--- src/rtl/uart_word_ctrl.sv ---
// Word-oriented 8N1 UART: TX word FIFO with byte serialiser, RX byte sampler with word assembly.
// Define UART_CTRL_ASCII_EN to translate ASCII digits on both directions.
`timescale 1ns/1ps
module uart_word_ctrl #(
    parameter int unsigned DATA_WIDTH     = 32,
    parameter int unsigned BYTES_PER_WORD = 4,
    parameter int unsigned CLKS_PER_BIT   = 10,
    parameter int unsigned TX_DEPTH       = 4
) (
    input  logic                  clk,
    input  logic                  reset,
    input  logic                  SerialDataIn,
    output logic                  SerialDataOut,
    input  logic [DATA_WIDTH-1:0] uart_tx,
    input  logic                  Start_Tx,
    output logic                  tx_full,
    output logic                  tx_busy,
    input  logic                  clr_rx_flag,
    output logic [DATA_WIDTH-1:0] UART_data,
    output logic [DATA_WIDTH-1:0] Rx_flag_out,
    output logic                  rx_overrun,
    output logic                  rx_frame_err
);
    localparam int unsigned CNT_W  = $clog2(CLKS_PER_BIT);
    localparam int unsigned PTR_W  = $clog2(TX_DEPTH);
    localparam int unsigned FILL_W = PTR_W + 1;
    localparam int unsigned BIDX_W = (BYTES_PER_WORD > 1) ? $clog2(BYTES_PER_WORD) : 1;
    localparam int unsigned ASM_W  = 8 * BYTES_PER_WORD;
    localparam logic [CNT_W-1:0]  BIT_END   = CNT_W'(CLKS_PER_BIT - 1);
    localparam logic [CNT_W-1:0]  HALF_END  = CNT_W'(CLKS_PER_BIT / 2 - 1);
    localparam logic [BIDX_W-1:0] LAST_BYTE = BIDX_W'(BYTES_PER_WORD - 1);

`ifdef UART_CTRL_ASCII_EN
    function automatic logic [7:0] rx_xlate(input logic [7:0] b);
        return (b >= 8'h30 && b <= 8'h39) ? (b - 8'h30) : b;
    endfunction
    function automatic logic [7:0] tx_xlate(input logic [7:0] b);
        return (b <= 8'h09) ? (b + 8'h30) : b;
    endfunction
`else
    function automatic logic [7:0] rx_xlate(input logic [7:0] b);
        return b;
    endfunction
    function automatic logic [7:0] tx_xlate(input logic [7:0] b);
        return b;
    endfunction
`endif

    typedef enum logic [2:0] {TX_IDLE, TX_LOAD, TX_START, TX_DATA, TX_STOP} tx_state_e;
    typedef enum logic [1:0] {RX_IDLE, RX_START, RX_DATA, RX_STOP} rx_state_e;

    // TX FIFO
    logic [DATA_WIDTH-1:0] fifo_mem_q [TX_DEPTH];
    logic [FILL_W-1:0]     wr_ptr_q, wr_ptr_d, rd_ptr_q, rd_ptr_d, fill_d;
    logic                  tx_full_q, tx_full_d, tx_busy_q, tx_busy_d;
    logic                  push_c, pop_c, fifo_empty_c;
    logic [DATA_WIDTH-1:0] fifo_head_c;

    tx_state_e             tx_state_q, tx_state_d;
    logic [CNT_W-1:0]      tx_cnt_q, tx_cnt_d;
    logic [2:0]            tx_bit_q, tx_bit_d;
    logic [BIDX_W-1:0]     tx_byte_q, tx_byte_d;
    logic [DATA_WIDTH-1:0] tx_word_q, tx_word_d;
    logic [7:0]            tx_shift_q, tx_shift_d;
    logic                  tx_out_q, tx_out_d;

    assign fifo_empty_c = (wr_ptr_q == rd_ptr_q);
    assign push_c       = Start_Tx && !tx_full_q;
    assign fifo_head_c  = fifo_mem_q[rd_ptr_q[PTR_W-1:0]];

    always_ff @(posedge clk) begin
        if (push_c) fifo_mem_q[wr_ptr_q[PTR_W-1:0]] <= uart_tx;
    end

    always_comb begin
        wr_ptr_d  = wr_ptr_q + FILL_W'(push_c);
        rd_ptr_d  = rd_ptr_q + FILL_W'(pop_c);
        fill_d    = wr_ptr_d - rd_ptr_d;
        tx_full_d = (fill_d == FILL_W'(TX_DEPTH));
        tx_busy_d = (tx_state_d != TX_IDLE) || (fill_d != '0);
    end

    // TX frame sequencer; a word is popped on every entry to LOAD
    always_comb begin
        tx_state_d = tx_state_q;
        tx_cnt_d   = tx_cnt_q + CNT_W'(1);
        tx_bit_d   = tx_bit_q;
        tx_byte_d  = tx_byte_q;
        tx_word_d  = tx_word_q;
        tx_shift_d = tx_shift_q;
        tx_out_d   = tx_out_q;
        pop_c      = 1'b0;
        case (tx_state_q)
            TX_IDLE: begin
                tx_cnt_d = '0;
                tx_out_d = 1'b1;
                if (!fifo_empty_c) begin
                    tx_state_d = TX_LOAD;
                    tx_word_d  = fifo_head_c;
                    pop_c      = 1'b1;
                end
            end
            TX_LOAD: begin
                tx_state_d = TX_START;
                tx_cnt_d   = '0;
                tx_bit_d   = '0;
                tx_byte_d  = '0;
                tx_shift_d = tx_xlate(tx_word_q[7:0]);
                tx_word_d  = tx_word_q >> 8;
                tx_out_d   = 1'b0;
            end
            TX_START: begin
                if (tx_cnt_q == BIT_END) begin
                    tx_state_d = TX_DATA;
                    tx_cnt_d   = '0;
                    tx_out_d   = tx_shift_q[0];
                end
            end
            TX_DATA: begin
                if (tx_cnt_q == BIT_END) begin
                    tx_cnt_d = '0;
                    if (tx_bit_q == 3'd7) begin
                        tx_state_d = TX_STOP;
                        tx_out_d   = 1'b1;
                    end else begin
                        tx_bit_d   = tx_bit_q + 3'd1;
                        tx_shift_d = tx_shift_q >> 1;
                        tx_out_d   = tx_shift_q[1];
                    end
                end
            end
            TX_STOP: begin
                if (tx_cnt_q == BIT_END) begin
                    tx_cnt_d = '0;
                    tx_bit_d = '0;
                    if (tx_byte_q != LAST_BYTE) begin
                        tx_state_d = TX_START;
                        tx_byte_d  = tx_byte_q + BIDX_W'(1);
                        tx_shift_d = tx_xlate(tx_word_q[7:0]);
                        tx_word_d  = tx_word_q >> 8;
                        tx_out_d   = 1'b0;
                    end else if (!fifo_empty_c) begin
                        tx_state_d = TX_LOAD;
                        tx_word_d  = fifo_head_c;
                        pop_c      = 1'b1;
                    end else begin
                        tx_state_d = TX_IDLE;
                    end
                end
            end
            default: tx_state_d = TX_IDLE;
        endcase
    end

    always_ff @(posedge clk or posedge reset) begin
        if (reset) begin
            wr_ptr_q   <= '0;
            rd_ptr_q   <= '0;
            tx_full_q  <= 1'b0;
            tx_busy_q  <= 1'b0;
            tx_state_q <= TX_IDLE;
            tx_cnt_q   <= '0;
            tx_bit_q   <= '0;
            tx_byte_q  <= '0;
            tx_word_q  <= '0;
            tx_shift_q <= '0;
            tx_out_q   <= 1'b1;
        end else begin
            wr_ptr_q   <= wr_ptr_d;
            rd_ptr_q   <= rd_ptr_d;
            tx_full_q  <= tx_full_d;
            tx_busy_q  <= tx_busy_d;
            tx_state_q <= tx_state_d;
            tx_cnt_q   <= tx_cnt_d;
            tx_bit_q   <= tx_bit_d;
            tx_byte_q  <= tx_byte_d;
            tx_word_q  <= tx_word_d;
            tx_shift_q <= tx_shift_d;
            tx_out_q   <= tx_out_d;
        end
    end

    // RX path
    logic              rx_s1_q, rx_s2_q, rx_prev_q;
    rx_state_e         rx_state_q, rx_state_d;
    logic [CNT_W-1:0]  rx_cnt_q, rx_cnt_d;
    logic [2:0]        rx_bit_q, rx_bit_d;
    logic [7:0]        rx_shift_q, rx_shift_d;
    logic [BIDX_W-1:0] rx_idx_q, rx_idx_d;
    logic [ASM_W-1:0]  rx_asm_q, rx_asm_d;
    logic              rx_done_q, rx_done_d;
    logic              rx_ferr_c;
    logic [7:0]        rx_byte_c;

    logic [DATA_WIDTH-1:0] rx_data_q, rx_data_d;
    logic                  rx_flag_q, rx_flag_d;
    logic                  rx_ovr_q, rx_ovr_d;
    logic                  rx_ferr_q, rx_ferr_d;

    always_comb begin
        rx_state_d = rx_state_q;
        rx_cnt_d   = rx_cnt_q + CNT_W'(1);
        rx_bit_d   = rx_bit_q;
        rx_shift_d = rx_shift_q;
        rx_idx_d   = rx_idx_q;
        rx_asm_d   = rx_asm_q;
        rx_done_d  = 1'b0;
        rx_ferr_c  = 1'b0;
        rx_byte_c  = rx_xlate(rx_shift_q);
        case (rx_state_q)
            RX_IDLE: begin
                rx_cnt_d = '0;
                if (rx_prev_q && !rx_s2_q) rx_state_d = RX_START;
            end
            RX_START: begin
                // line back high at mid start bit: treat as a glitch
                if (rx_cnt_q == HALF_END) begin
                    rx_cnt_d   = '0;
                    rx_bit_d   = '0;
                    rx_state_d = rx_s2_q ? RX_IDLE : RX_DATA;
                end
            end
            RX_DATA: begin
                if (rx_cnt_q == BIT_END) begin
                    rx_cnt_d   = '0;
                    rx_shift_d = {rx_s2_q, rx_shift_q[7:1]};
                    rx_bit_d   = rx_bit_q + 3'd1;
                    if (rx_bit_q == 3'd7) rx_state_d = RX_STOP;
                end
            end
            RX_STOP: begin
                if (rx_cnt_q == BIT_END) begin
                    rx_cnt_d   = '0;
                    rx_state_d = RX_IDLE;
                    if (rx_s2_q) begin
                        for (int unsigned i = 0; i < BYTES_PER_WORD; i++) begin
                            if (rx_idx_q == BIDX_W'(i)) rx_asm_d[8*i +: 8] = rx_byte_c;
                        end
                        if (rx_idx_q == LAST_BYTE) begin
                            rx_idx_d  = '0;
                            rx_done_d = 1'b1;
                        end else begin
                            rx_idx_d = rx_idx_q + BIDX_W'(1);
                        end
                    end else begin
                        rx_ferr_c = 1'b1;
                        rx_idx_d  = '0;
                    end
                end
            end
            default: rx_state_d = RX_IDLE;
        endcase
    end

    // status: a word completing in the same cycle as a clear still lands
    always_comb begin
        rx_data_d = rx_data_q;
        rx_flag_d = rx_flag_q;
        rx_ovr_d  = rx_ovr_q;
        rx_ferr_d = rx_ferr_q;
        if (clr_rx_flag) begin
            rx_flag_d = 1'b0;
            rx_ovr_d  = 1'b0;
            rx_ferr_d = 1'b0;
        end
        if (rx_ferr_c) rx_ferr_d = 1'b1;
        if (rx_done_q) begin
            if (!rx_flag_q || clr_rx_flag) begin
                rx_data_d = DATA_WIDTH'(rx_asm_q);
                rx_flag_d = 1'b1;
            end else begin
                rx_ovr_d = 1'b1;
            end
        end
    end

    always_ff @(posedge clk or posedge reset) begin
        if (reset) begin
            rx_s1_q    <= 1'b1;
            rx_s2_q    <= 1'b1;
            rx_prev_q  <= 1'b1;
            rx_state_q <= RX_IDLE;
            rx_cnt_q   <= '0;
            rx_bit_q   <= '0;
            rx_shift_q <= '0;
            rx_idx_q   <= '0;
            rx_asm_q   <= '0;
            rx_done_q  <= 1'b0;
            rx_data_q  <= '0;
            rx_flag_q  <= 1'b0;
            rx_ovr_q   <= 1'b0;
            rx_ferr_q  <= 1'b0;
        end else begin
            rx_s1_q    <= SerialDataIn;
            rx_s2_q    <= rx_s1_q;
            rx_prev_q  <= rx_s2_q;
            rx_state_q <= rx_state_d;
            rx_cnt_q   <= rx_cnt_d;
            rx_bit_q   <= rx_bit_d;
            rx_shift_q <= rx_shift_d;
            rx_idx_q   <= rx_idx_d;
            rx_asm_q   <= rx_asm_d;
            rx_done_q  <= rx_done_d;
            rx_data_q  <= rx_data_d;
            rx_flag_q  <= rx_flag_d;
            rx_ovr_q   <= rx_ovr_d;
            rx_ferr_q  <= rx_ferr_d;
        end
    end

    assign SerialDataOut = tx_out_q;
    assign tx_full       = tx_full_q;
    assign tx_busy       = tx_busy_q;
    assign UART_data     = rx_data_q;
    assign Rx_flag_out   = DATA_WIDTH'(rx_flag_q);
    assign rx_overrun    = rx_ovr_q;
    assign rx_frame_err  = rx_ferr_q;

endmodule

--- config.mk ---
export PLATFORM = asap7
export DESIGN_NAME = uart_word_ctrl
export DESIGN_NICKNAME = d
export VERILOG_FILES = /design/src/rtl/uart_word_ctrl.sv
export SDC_FILE = /design/constraint.sdc
export NUM_CORES = 1
export LEC_CHECK = 0
export ABC_AREA = 1
export BUFFER_PORTS_ARGS = -buffer_cell BUFx2_ASAP7_75t_R
export CORE_UTILIZATION = 30
export CORNER = WC
export CTS_CLUSTER_SIZE = 28
export DETAILED_ROUTE_END_ITERATION = 10
export SLEW_MARGIN = 0
export SYNTH_ARGS = -nofsm -noshare
export SYNTH_HDL_FRONTEND = slang
export SYNTH_SLANG_ARGS = --single-unit
--- constraint.sdc ---
# times in ps, capacitances in fF
create_clock -name clk -period 1670 [get_ports clk]
set_input_delay 334 -clock clk [delete_from_list [all_inputs] [get_ports clk]]
set_output_delay 334 -clock clk [all_outputs]
set_load 2 [all_outputs]
---- Yosys cells after proc, flatten, opt, wreduce, memory -nomap -nowiden ----
Memories as Yosys holds them, arrays and structs flattened.
Index checks and enable logic that the tools add are counted.
operators by class
  equality and inequality tests ........... 28
  mux-type cells .......................... 68
  reduce and logical (&&, ||, !) cells .... 35
  add/subtract/negate cells ............... 9
operator list
  cell                                         number
  2-to-1 mux 32 bit                            3
  case mux 32 bit (3 select lines)             1
  2-to-1 mux 8 bit                             4
  2-to-1 mux 3 bit                             10
  2-to-1 mux 1 bit                             26
  case mux 8 bit (3 select lines)              1
  2-to-1 mux 2 bit                             11
  != test 2 bit, second input constant         11
  AND reduction 4 bit                          5
  case mux 3 bit (5 select lines)              1
  AND reduction 5 bit                          3
  == test 3 bit, second input constant         4
  2-to-1 mux 4 bit                             3
  case mux 4 bit (3 select lines)              1
  nonzero test 3 bit                           4
  case mux 3 bit (3 select lines)              1
  adder 4 x 1 -> 4 bit, second input constant  2
  == test 2 bit, second input constant         4
  == test 4 bit, second input constant         2
  case mux 2 bit (4 select lines)              1
  case mux 4 bit (2 select lines)              1
  AND reduction 2 bit                          4
  adder 3 x 1 -> 3 bit                         2
  adder 3 x 1 -> 3 bit, second input constant  2
  21 further kinds                             33
word-level totals
  register bits ........................... 151
  input port bits ......................... 37
  output and inout bits ................... 69
  bits in writable memories ............... 128
  memories ................................ 1
  word-level logic and storage cells ...... 169
memory list
  memory      words  bits a word  rd ports  clocked after Yosys merged registers in  write ports  RTL line  text
  fifo_mem_q  4      32           1         0                                        1            53        logic [DATA_WIDTH-1:0] fifo_mem_q [TX_DEPTH];

---- Longest topological paths before layout ----
Gate-level depths: netlist (run 1).
  word-level depth ........................ 9
  depth in mapped cells ................... 12
  mapped depth without buffers ............ 11

---- Least setup slack after synthesis (run 1) ----
Ideal clock, no wire load.
  path kind ............................... in2reg
  from .................................... input Start_Tx
  to ...................................... register tx_busy_q (netlist: tx_busy)
  library setup time ...................... 36.3 ps
  arrival ................................. 632.2 ps
  buffers on the path ..................... 0
  path slack .............................. 1,001.5 ps
  data required time ...................... 1,633.7 ps
  cell stages on the path ................. 9
  cell sequence ........................... NAND2x1 NOR2x1 AND2x2 XOR2x2 INVx2 OAI21x1 NAND2x1 XOR2x1 NAND2x2
between the ends
  cells in the longest elaborated chain, start to end .. 5
RTL lines
  what                    RTL line  text
  start: declaration      15        input logic Start_Tx,
  logical AND 1 bit       68        assign push_c = Start_Tx && !tx_full_q;
  adder 3 x 1 -> 3 bit    76        wr_ptr_d = wr_ptr_q + FILL_W'(push_c);
  named net wr_ptr_d[2]   54        logic [FILL_W-1:0] wr_ptr_q, wr_ptr_d, rd_ptr_q, rd_ptr_d, fill_d;
  subtractor 3 bit        78        fill_d = wr_ptr_d - rd_ptr_d;
  nonzero test 3 bit      80        tx_busy_d = (tx_state_d != TX_IDLE) || (fill_d != '0);
  logical OR 1 bit        80
  named net tx_busy_d     55        logic tx_full_q, tx_full_d, tx_busy_q, tx_busy_d;
  end signal: assignment  172       tx_busy_q <= tx_busy_d;
  end: declaration        55
The timed path passes the listed nets, and every way through them passes these cells.
A chain may end at the register's enable or synchronous reset.

---- Final worst setup path (run 1) ----
  from .................................... register tx_cnt_q[2]
  to ...................................... register tx_word_q[3]
between the ends
  cells in the longest elaborated chain, start to end .. 3
RTL lines
  what                                  RTL line  text
  start: declaration                    60        logic [CNT_W-1:0] tx_cnt_q, tx_cnt_d;
  start signal: assignment              174       tx_cnt_q <= tx_cnt_d;
  == test 4 bit                         133       if (tx_cnt_q == BIT_END) begin
  != test 2 bit (no source line)        n/a
  AND reduction 2 bit (no source line)  n/a
  end signal: assignment                177       tx_word_q <= tx_word_d;
  end: declaration                      63        logic [DATA_WIDTH-1:0] tx_word_q, tx_word_d;
Every way passes these cells.

==> results of run 1 <==
[worst max-delay path by stage]
stage | end | slack (ps) | from
after floorplan | SerialDataOut | 410 | reset
after detailed placement | fifo_mem_q[3][0] | 852 | Start_Tx
after global routing | tx_word_q[3] | 945 | tx_cnt_q[2]
final | tx_word_q[3] | 976 | tx_cnt_q[2]
after CTS | tx_word_q[3] | 976 | tx_cnt_q[2]
after global placement | tx_busy | 863 | Start_Tx
[sequential cells by signal (all words and copies together) (netlist names), 4 cells and up]
name / flops
tx_shift_q: 8
tx_cnt_q: 4
rx_cnt_q: 4
tx_word_q: 32
rx_asm_q: 32
UART_data: 32
rx_byte_c: 8
fifo_mem_q: 128
[per-layer routing]
layer  share of wire (%)  vias up  global-route usage, %  wire [µm]
M1                     -     4546                      -          -
M7                     0        -                      0          0
M3                    50      461                   12.0       1760
M4                   6.4       75                   1.20        224
M5                   2.8        0                   1.13         99
M2                    41     6604                   13.8       1440
M6                     0        0                      0          0
[area by class of cell]
type / instances / area (µm²) / area share (%)
inverters: 178 / 8.14 / 3.94
multi-input cells: 795 / 76.6 / 37.1
clock buffers: 25 / 6.31 / 3.05
clock inverters: 7 / 1.22 / 0.593
repair buffers: 85 / 6.44 / 3.12
flip-flops and latches: 279 / 94.6 / 45.8
well taps: 184 / 5.37 / 2.60
tie cells: 182 / 7.96 / 3.85
[cell families after synthesis]
| logic type | share of synthesized area [%] |
|---|---|
| xor+xnor | 0.861 |
| other cells | 0.0465 |
| simple gates | 16.9 |
| compound gates | 23.0 |
| buf+inv | 8.89 |
| flops | 50.3 |
[power groups by stage]
stage / clock [mW] / combinational, mW / sequential [mW]
after floorplan: 0 / 0.132 / 0.224
after global placement: 0 / 0.140 / 0.227
after detailed placement: 0 / 0.142 / 0.227
after CTS: 0.124 / 0.143 / 0.223
after global routing: 0.128 / 0.150 / 0.225
final: 0.121 / 0.142 / 0.223
[layout by cell type (no fill, tap or decap), types with 15 or more instances in the layout]
cell         netlist  layout
OAI21x1           15      15
DFFHQNx1         128     128
AO21x1           263     262
DFFASRHQNx1      151     151
AND2x2            15      15
INVx1            168     165
TIELOx1            1      31
AO32x1            24      24
NOR2x1           165     165
TIEHIx1            1     151
NAND2x1          105     105
BUFx2            104      81
OA21x2            98      98
AND3x1            21      21
AOI22x1           19      19
BUFx16f            0      15
[through the flow]
| step | hold WS, ps | setup WS [ps] | instance area [µm²] |
|---|---|---|---|
| global placement | 69.6 | 863 | 199 |
| global route | 73.5 | 945 | 207 |
| floorplan | 67.2 | 410 | 196 |
| detailed placement | 68.8 | 852 | 199 |
| finish | 68.8 | 976 | 207 |
| CTS | 69.8 | 976 | 207 |
==> qor.yml, run 1 <==
grt:
  grt_pass1_vias: 10853
  grt_util_all_layers_pct: 5.79
  grt_pass1_wl_um: 5620
  grt-ovfl-total: 0
  grt_max_degree: 79
worst_setup_path:
  cp-start-kind: "flop"
  rr_startpoint: "tx_cnt_q[2]"
  cp_cell_sequence: "INVx1 -> NOR2x1 -> NAND2x2 -> INVx1 -> AO21x1 -> INVx1 -> AO21x2 -> BUFx2 -> AO32x1 -> AOI21x1"
  crit_type: "reg -> reg"
  cpPeakStageDelay_ps: 124
  critPathRequiredTime_ps: 1760
  cp_max_fo: 22
  cp_slowest_cell: "AO21x1"
  worstSetupEndpointType: "flop"
  arrival_ps: 785
  critPathBufInv: 4
  rrSetupSlack_ps: 976
  cp_top_family: "compound AO/OA/AOI/OAI gates"
  r2r_cells: 10
  path_depth: 10
  crit_top_cell: "INVx1"
  reg2reg_to: "tx_word_q[3]"
hold_path:
  holdPathEnd: "rx_s2_q"
  min-delay-start: "rx_s1_q"
  worstHoldPathCells: 1
  hold_class: "reg -> reg"
logic_synthesis:
  ys_ff_latch: 279
  ys_top_cells_by_area: "DFFASRHQNx1 (30%), DFFHQNx1 (20%), AO21x1 (12%)"
  yosys_warnings: 1
  synth.most_common_cell: "AO21x1"
  avgSynthCellArea_um2: 0.138
  netlist_area_um2: 188
  yosys-top-cells-count: "AO21x1 (263), INVx1 (168), NOR2x1 (165), DFFASRHQNx1 (151), DFFHQNx1 (128)"
  yosys.area.top_type_share_pct: 30.4
  synth_cells: 1367
  synthArstFlopShare_pct: 54.1
  ys.flop_type: "DFFASRHQNx1"
  post-synth-top-area-cell: "DFFASRHQNx1"
  ys_seq_area_share_pct: 50.3
  synth_cell_types: 43
route:
  viasPerCell: 6.74
  firstDrtPassIters: 4
  wire_per_inst_um: 2.03
  drtIter0Drc: 282
  wirelength_um: 3520
  vias: 11686
  drc: 0
  antenna_left: 0
pwr:
  cellPowerDensity_nw_per_um2: 2350
  finalPower_mw: 0.487
  irDropWorstVdd_v: 0.000975
  power_switching_mw: 0.148
  power_frac_clock_pct: 25.0
  intPower_mw: 0.336
  seqPwrFrac_pct: 45.8
  switching_share_pct: 30.4
  power.leakage_nw: 2230
  combPwrFrac_pct: 29.2
cells_and_area:
  fill_cells: 2825
  drive_above_1_share_pct: 17.6
  final_util_pct: 33.3
  instances_no_fill: 1735
  diodes: 0
  area_delta_synth_final_pct: 9.93
  nNetsFinal: 1576
sta:
  slew_viol_final: 0
  worstMarginPinSlew_ps: 269
  tns_ps: 0
  clock.fmax_mhz: 1440
  setup_viol: 0
  finalCritPeriodShare_pct: 41.6
  slew_headroom_pct: 16.0
  finClkSkew_ps: 13.7
  rsz0062_at_grt: "false"
  hold_viol: 0
  min_period_ps: 694
placed_design:
  gp_congestion: 0.546
  io_buffers: 74
  post-place-cells: 1703
  dp_hpwl_um: 2330
clock_tree:
  cts_num_sinks: 279
  worstSkewPairLatency_ps: 128
  path_clk_slew_ps: 24
  cts.repair.resized: 0
  cts_root_buffer: "BUFx8"
  hold_buffers: 0
  cts_made_buffers: 18
  htreeDepth: 1
  cts_tree: "done"
  clock_path_buffers: 3
  cts_setup_buffers: 0
job:
  maxCapViolations: 0
floorplan:
  die_height_um: 27.0
  row_count: 92
  die_w_um: 27.0
  initial_core_util_pct: 30.3
  dieArea_um2: 731
  io-pin-count: 106
  core_area_um2: 621
status:
  status: "completed"
(Power assumes the default switching activity.)
==> inputs of run 2 (changes only) <==
Settings changed: ABC_AREA 1 to 0.
Clock period 1670 ps to 620 ps, I/O delays scaled along.
==> qor.yml, run 2 <==
placed_design:
  dp_hpwl_um: 2360  # +1.2%
  post-place-cells: 1680  # -1.4%
  io_buffers: 74  # unchanged
  gp_congestion: 0.555  # +1.6%
logic_synthesis:
  netlist_area_um2: 188  # -0.16%
  synth.most_common_cell: "AO21x1"
  synth_cell_types: 38  # -12%
  ys_ff_latch: 279  # unchanged
  post-synth-top-area-cell: "DFFASRHQNx1"
  yosys_warnings: 1  # unchanged
  yosys-top-cells-count: "AO21x1 (204), DFFASRHQNx1 (151), NOR2x1 (151), DFFHQNx1 (128), BUFx2 (112)"
  synthArstFlopShare_pct: 54.1  # unchanged
  yosys.area.top_type_share_pct: 30.5  # +0.047 points
  ys.flop_type: "DFFASRHQNx1"
  ys_seq_area_share_pct: 50.4  # +0.078 points
  ys_top_cells_by_area: "DFFASRHQNx1 (30%), DFFHQNx1 (20%), AO21x1 (9.5%)"
  avgSynthCellArea_um2: 0.142  # +3.2%
  synth_cells: 1323  # -3.2%
cells_and_area:
  instances_no_fill: 1712  # -1.3%
  area_delta_synth_final_pct: 11.1
  largest_reg_flops: 128  # unchanged
  layout_common_cells: "AO21x1 (204), DFFASRHQNx1 (151), TIEHIx1 (151), NOR2x1 (151), DFFHQNx1 (128)"
  drive_above_1_share_pct: 24.2  # +6.6 points
  final_common_cell: "AO21x1"
  fill_cells: 2846  # +0.74%
  nNetsFinal: 1554  # -1.4%
  diodes: 0  # unchanged
pwr:
  power.leakage_nw: 2320  # +4.0%
  cellPowerDensity_nw_per_um2: 6550  # +180%
  irDropWorstVdd_v: 0.00194  # +99%
clock_tree:
  cts_made_buffers: 18  # unchanged
  cts_root_buffer: "BUFx8"
  cts_num_sinks: 279  # unchanged
  worstSkewPairLatency_ps: 129  # about the same
  htreeDepth: 1  # unchanged
  cts_setup_buffers: 0  # unchanged
  cts.repair.resized: 0  # unchanged
  path_clk_slew_ps: 24  # about the same
  cts_tree: "done"
  clock_path_buffers: 3  # unchanged
grt:
  grt_util_all_layers_pct: 5.72  # -0.068 points
  grt-ovfl-total: 0  # unchanged
  grt_pass1_vias: 10575  # -2.6%
  grt_max_degree: 84  # +6.3%
  grt_pass1_wl_um: 5550  # -1.4%
worst_setup_path:
  rrSetupSlack_ps: 79  # -897 ps
  cp_max_fo: 9  # -59%
  critPathLaunch: "rd_ptr_q[2]"
  arrival_ps: 651  # -134 ps
  worstSetupEndpointType: "flop"
  critPathRequiredTime_ps: 730  # -1030 ps
  rr_startpoint: "rd_ptr_q[2]"
  crit_type: "reg -> reg"
  cp-start-kind: "flop"
sta:
  hold_viol: 0  # unchanged
  rsz0062_at_grt: "false"
  setup_viol: 0  # unchanged
  slew_viol_final: 0  # unchanged
  tns_ps: 0  # unchanged
  slew_headroom_pct: 18.8  # +2.7 points
  clock.fmax_mhz: 1850  # +28%
  finalCritPeriodShare_pct: 87.2  # +46 points
  finClkSkew_ps: 14.4  # +0.695 ps
  min_period_ps: 541  # -153 ps
  worstMarginPinSlew_ps: 260  # -8.71 ps
route:
  wl_m2_um: 1430  # -0.49%
  top_layer: "M5"
  viasPerCell: 6.76  # +0.33%
  drc: 0  # unchanged
  drtIter0Drc: 391  # +39%
  wire_per_inst_um: 2.04  # +0.65%
  vias: 11569  # -1.0%
  firstDrtPassIters: 4  # unchanged
  antenna_left: 0  # unchanged
  wirelength_um: 3500  # -0.68%
  m4_length_um: 224  # unchanged
  m3_length_um: 1720  # -2.3%
floorplan:
  core_area_um2: 620  # -0.22%
  row_count: 92  # unchanged
  initial_core_util_pct: 30.3  # about the same
  io-pin-count: 106  # unchanged
  die_height_um: 27.0  # about the same
  die_w_um: 27.0  # about the same
  dieArea_um2: 730  # -0.14%
status:
  status: "completed"
hold_path:
  hold_class: "in -> reg"
  min-delay-start: "clr_rx_flag"
job:
  maxCapViolations: 0  # unchanged
## run 2: changes by cell type after synthesis, moves of 21 or more
cell,delta
OA21x2,-22
AO21x1,-59
AO32x1,-24
OR2x2,+38
AOI21x1,+26
NAND2x1,-21
AND2x2,+47
INVx1,-62
## run 2: routing by layer
layer	global-route usage, %	vias to the layer above
M7	0	-
M6	0	0
M5	1.43	0
M4	1.31	86
M3	11.8	440
M2	13.3	6486
M1	-	4557
## run 2: cells by family (layout without fill, tap and decap cells)
family	after synthesis	after routing	synth area share, %
simple gates	402	402	19.0
compound gates	408	408	22.6
xor+xnor	11	11	0.955
flops	279	279	50.4
other cells	2	182	0.0466
buf+inv	221	246	6.98
## run 2: final timing paths
| path | end | depth (start not counted) |
|---|---|---|
| setup / recovery | tx_busy | 6 |
| hold / removal | rx_flag_q | 2 |
| setup reg to reg | tx_busy | 6 |
| hold reg to reg | rx_s2_q | 1 |
| max in group asynchronous | tx_state_q[1] | 3 |
| min in group asynchronous | UART_data[24] | 2 |
## run 2: final cells by class
cell class / count / area [µm²] / area share [%]
tie cells: 182 / 7.96 / 3.82
repair buffers: 108 / 8.56 / 4.10
clock buffers: 24 / 6.08 / 2.92
well taps: 184 / 5.37 / 2.57
clock inverters: 7 / 1.25 / 0.601
flip-flops and latches: 279 / 94.6 / 45.3
inverters: 107 / 4.81 / 2.31
multi-input cells: 821 / 80.0 / 38.3
## run 2: repair_timing
action	CTS	global route
hold buffers	1	0
setup endpoints to repair	0	0
hold endpoints to repair	1	0
## run 2: worst max-delay path, cell delays in order, from the launching register on
cell and delay (ps):
DFFASRHQNx1 123, XOR2x1 55, OR3x2 68, OA211x2 83, AO221x1 54, OR3x1 52, OR5x2 86
## run 2: per-stage QoR
stage	setup slack, ps	hold slack, ps	utilization [%]	power [mW]	area (µm²)
after detailed placement	91.2	68.3	32.5	1.06	201
after CTS	79.3	16.3	33.7	1.38	209
after global routing	67.5	16.1	33.7	1.42	209
after global placement	97.1	67.8	32.5	1.05	201
after floorplan	31.8	67.2	-	1.02	196
final	79.1	20.2	33.7	1.37	209
## run 2: where the power goes
part           total, mW  internal (mW)  switching [mW]  leakage (nW)
clock              0.320          0.166           0.153           144
sequential         0.617          0.538          0.0782           716
combinational      0.430          0.247           0.182          1460
total               1.37          0.951           0.414          2320
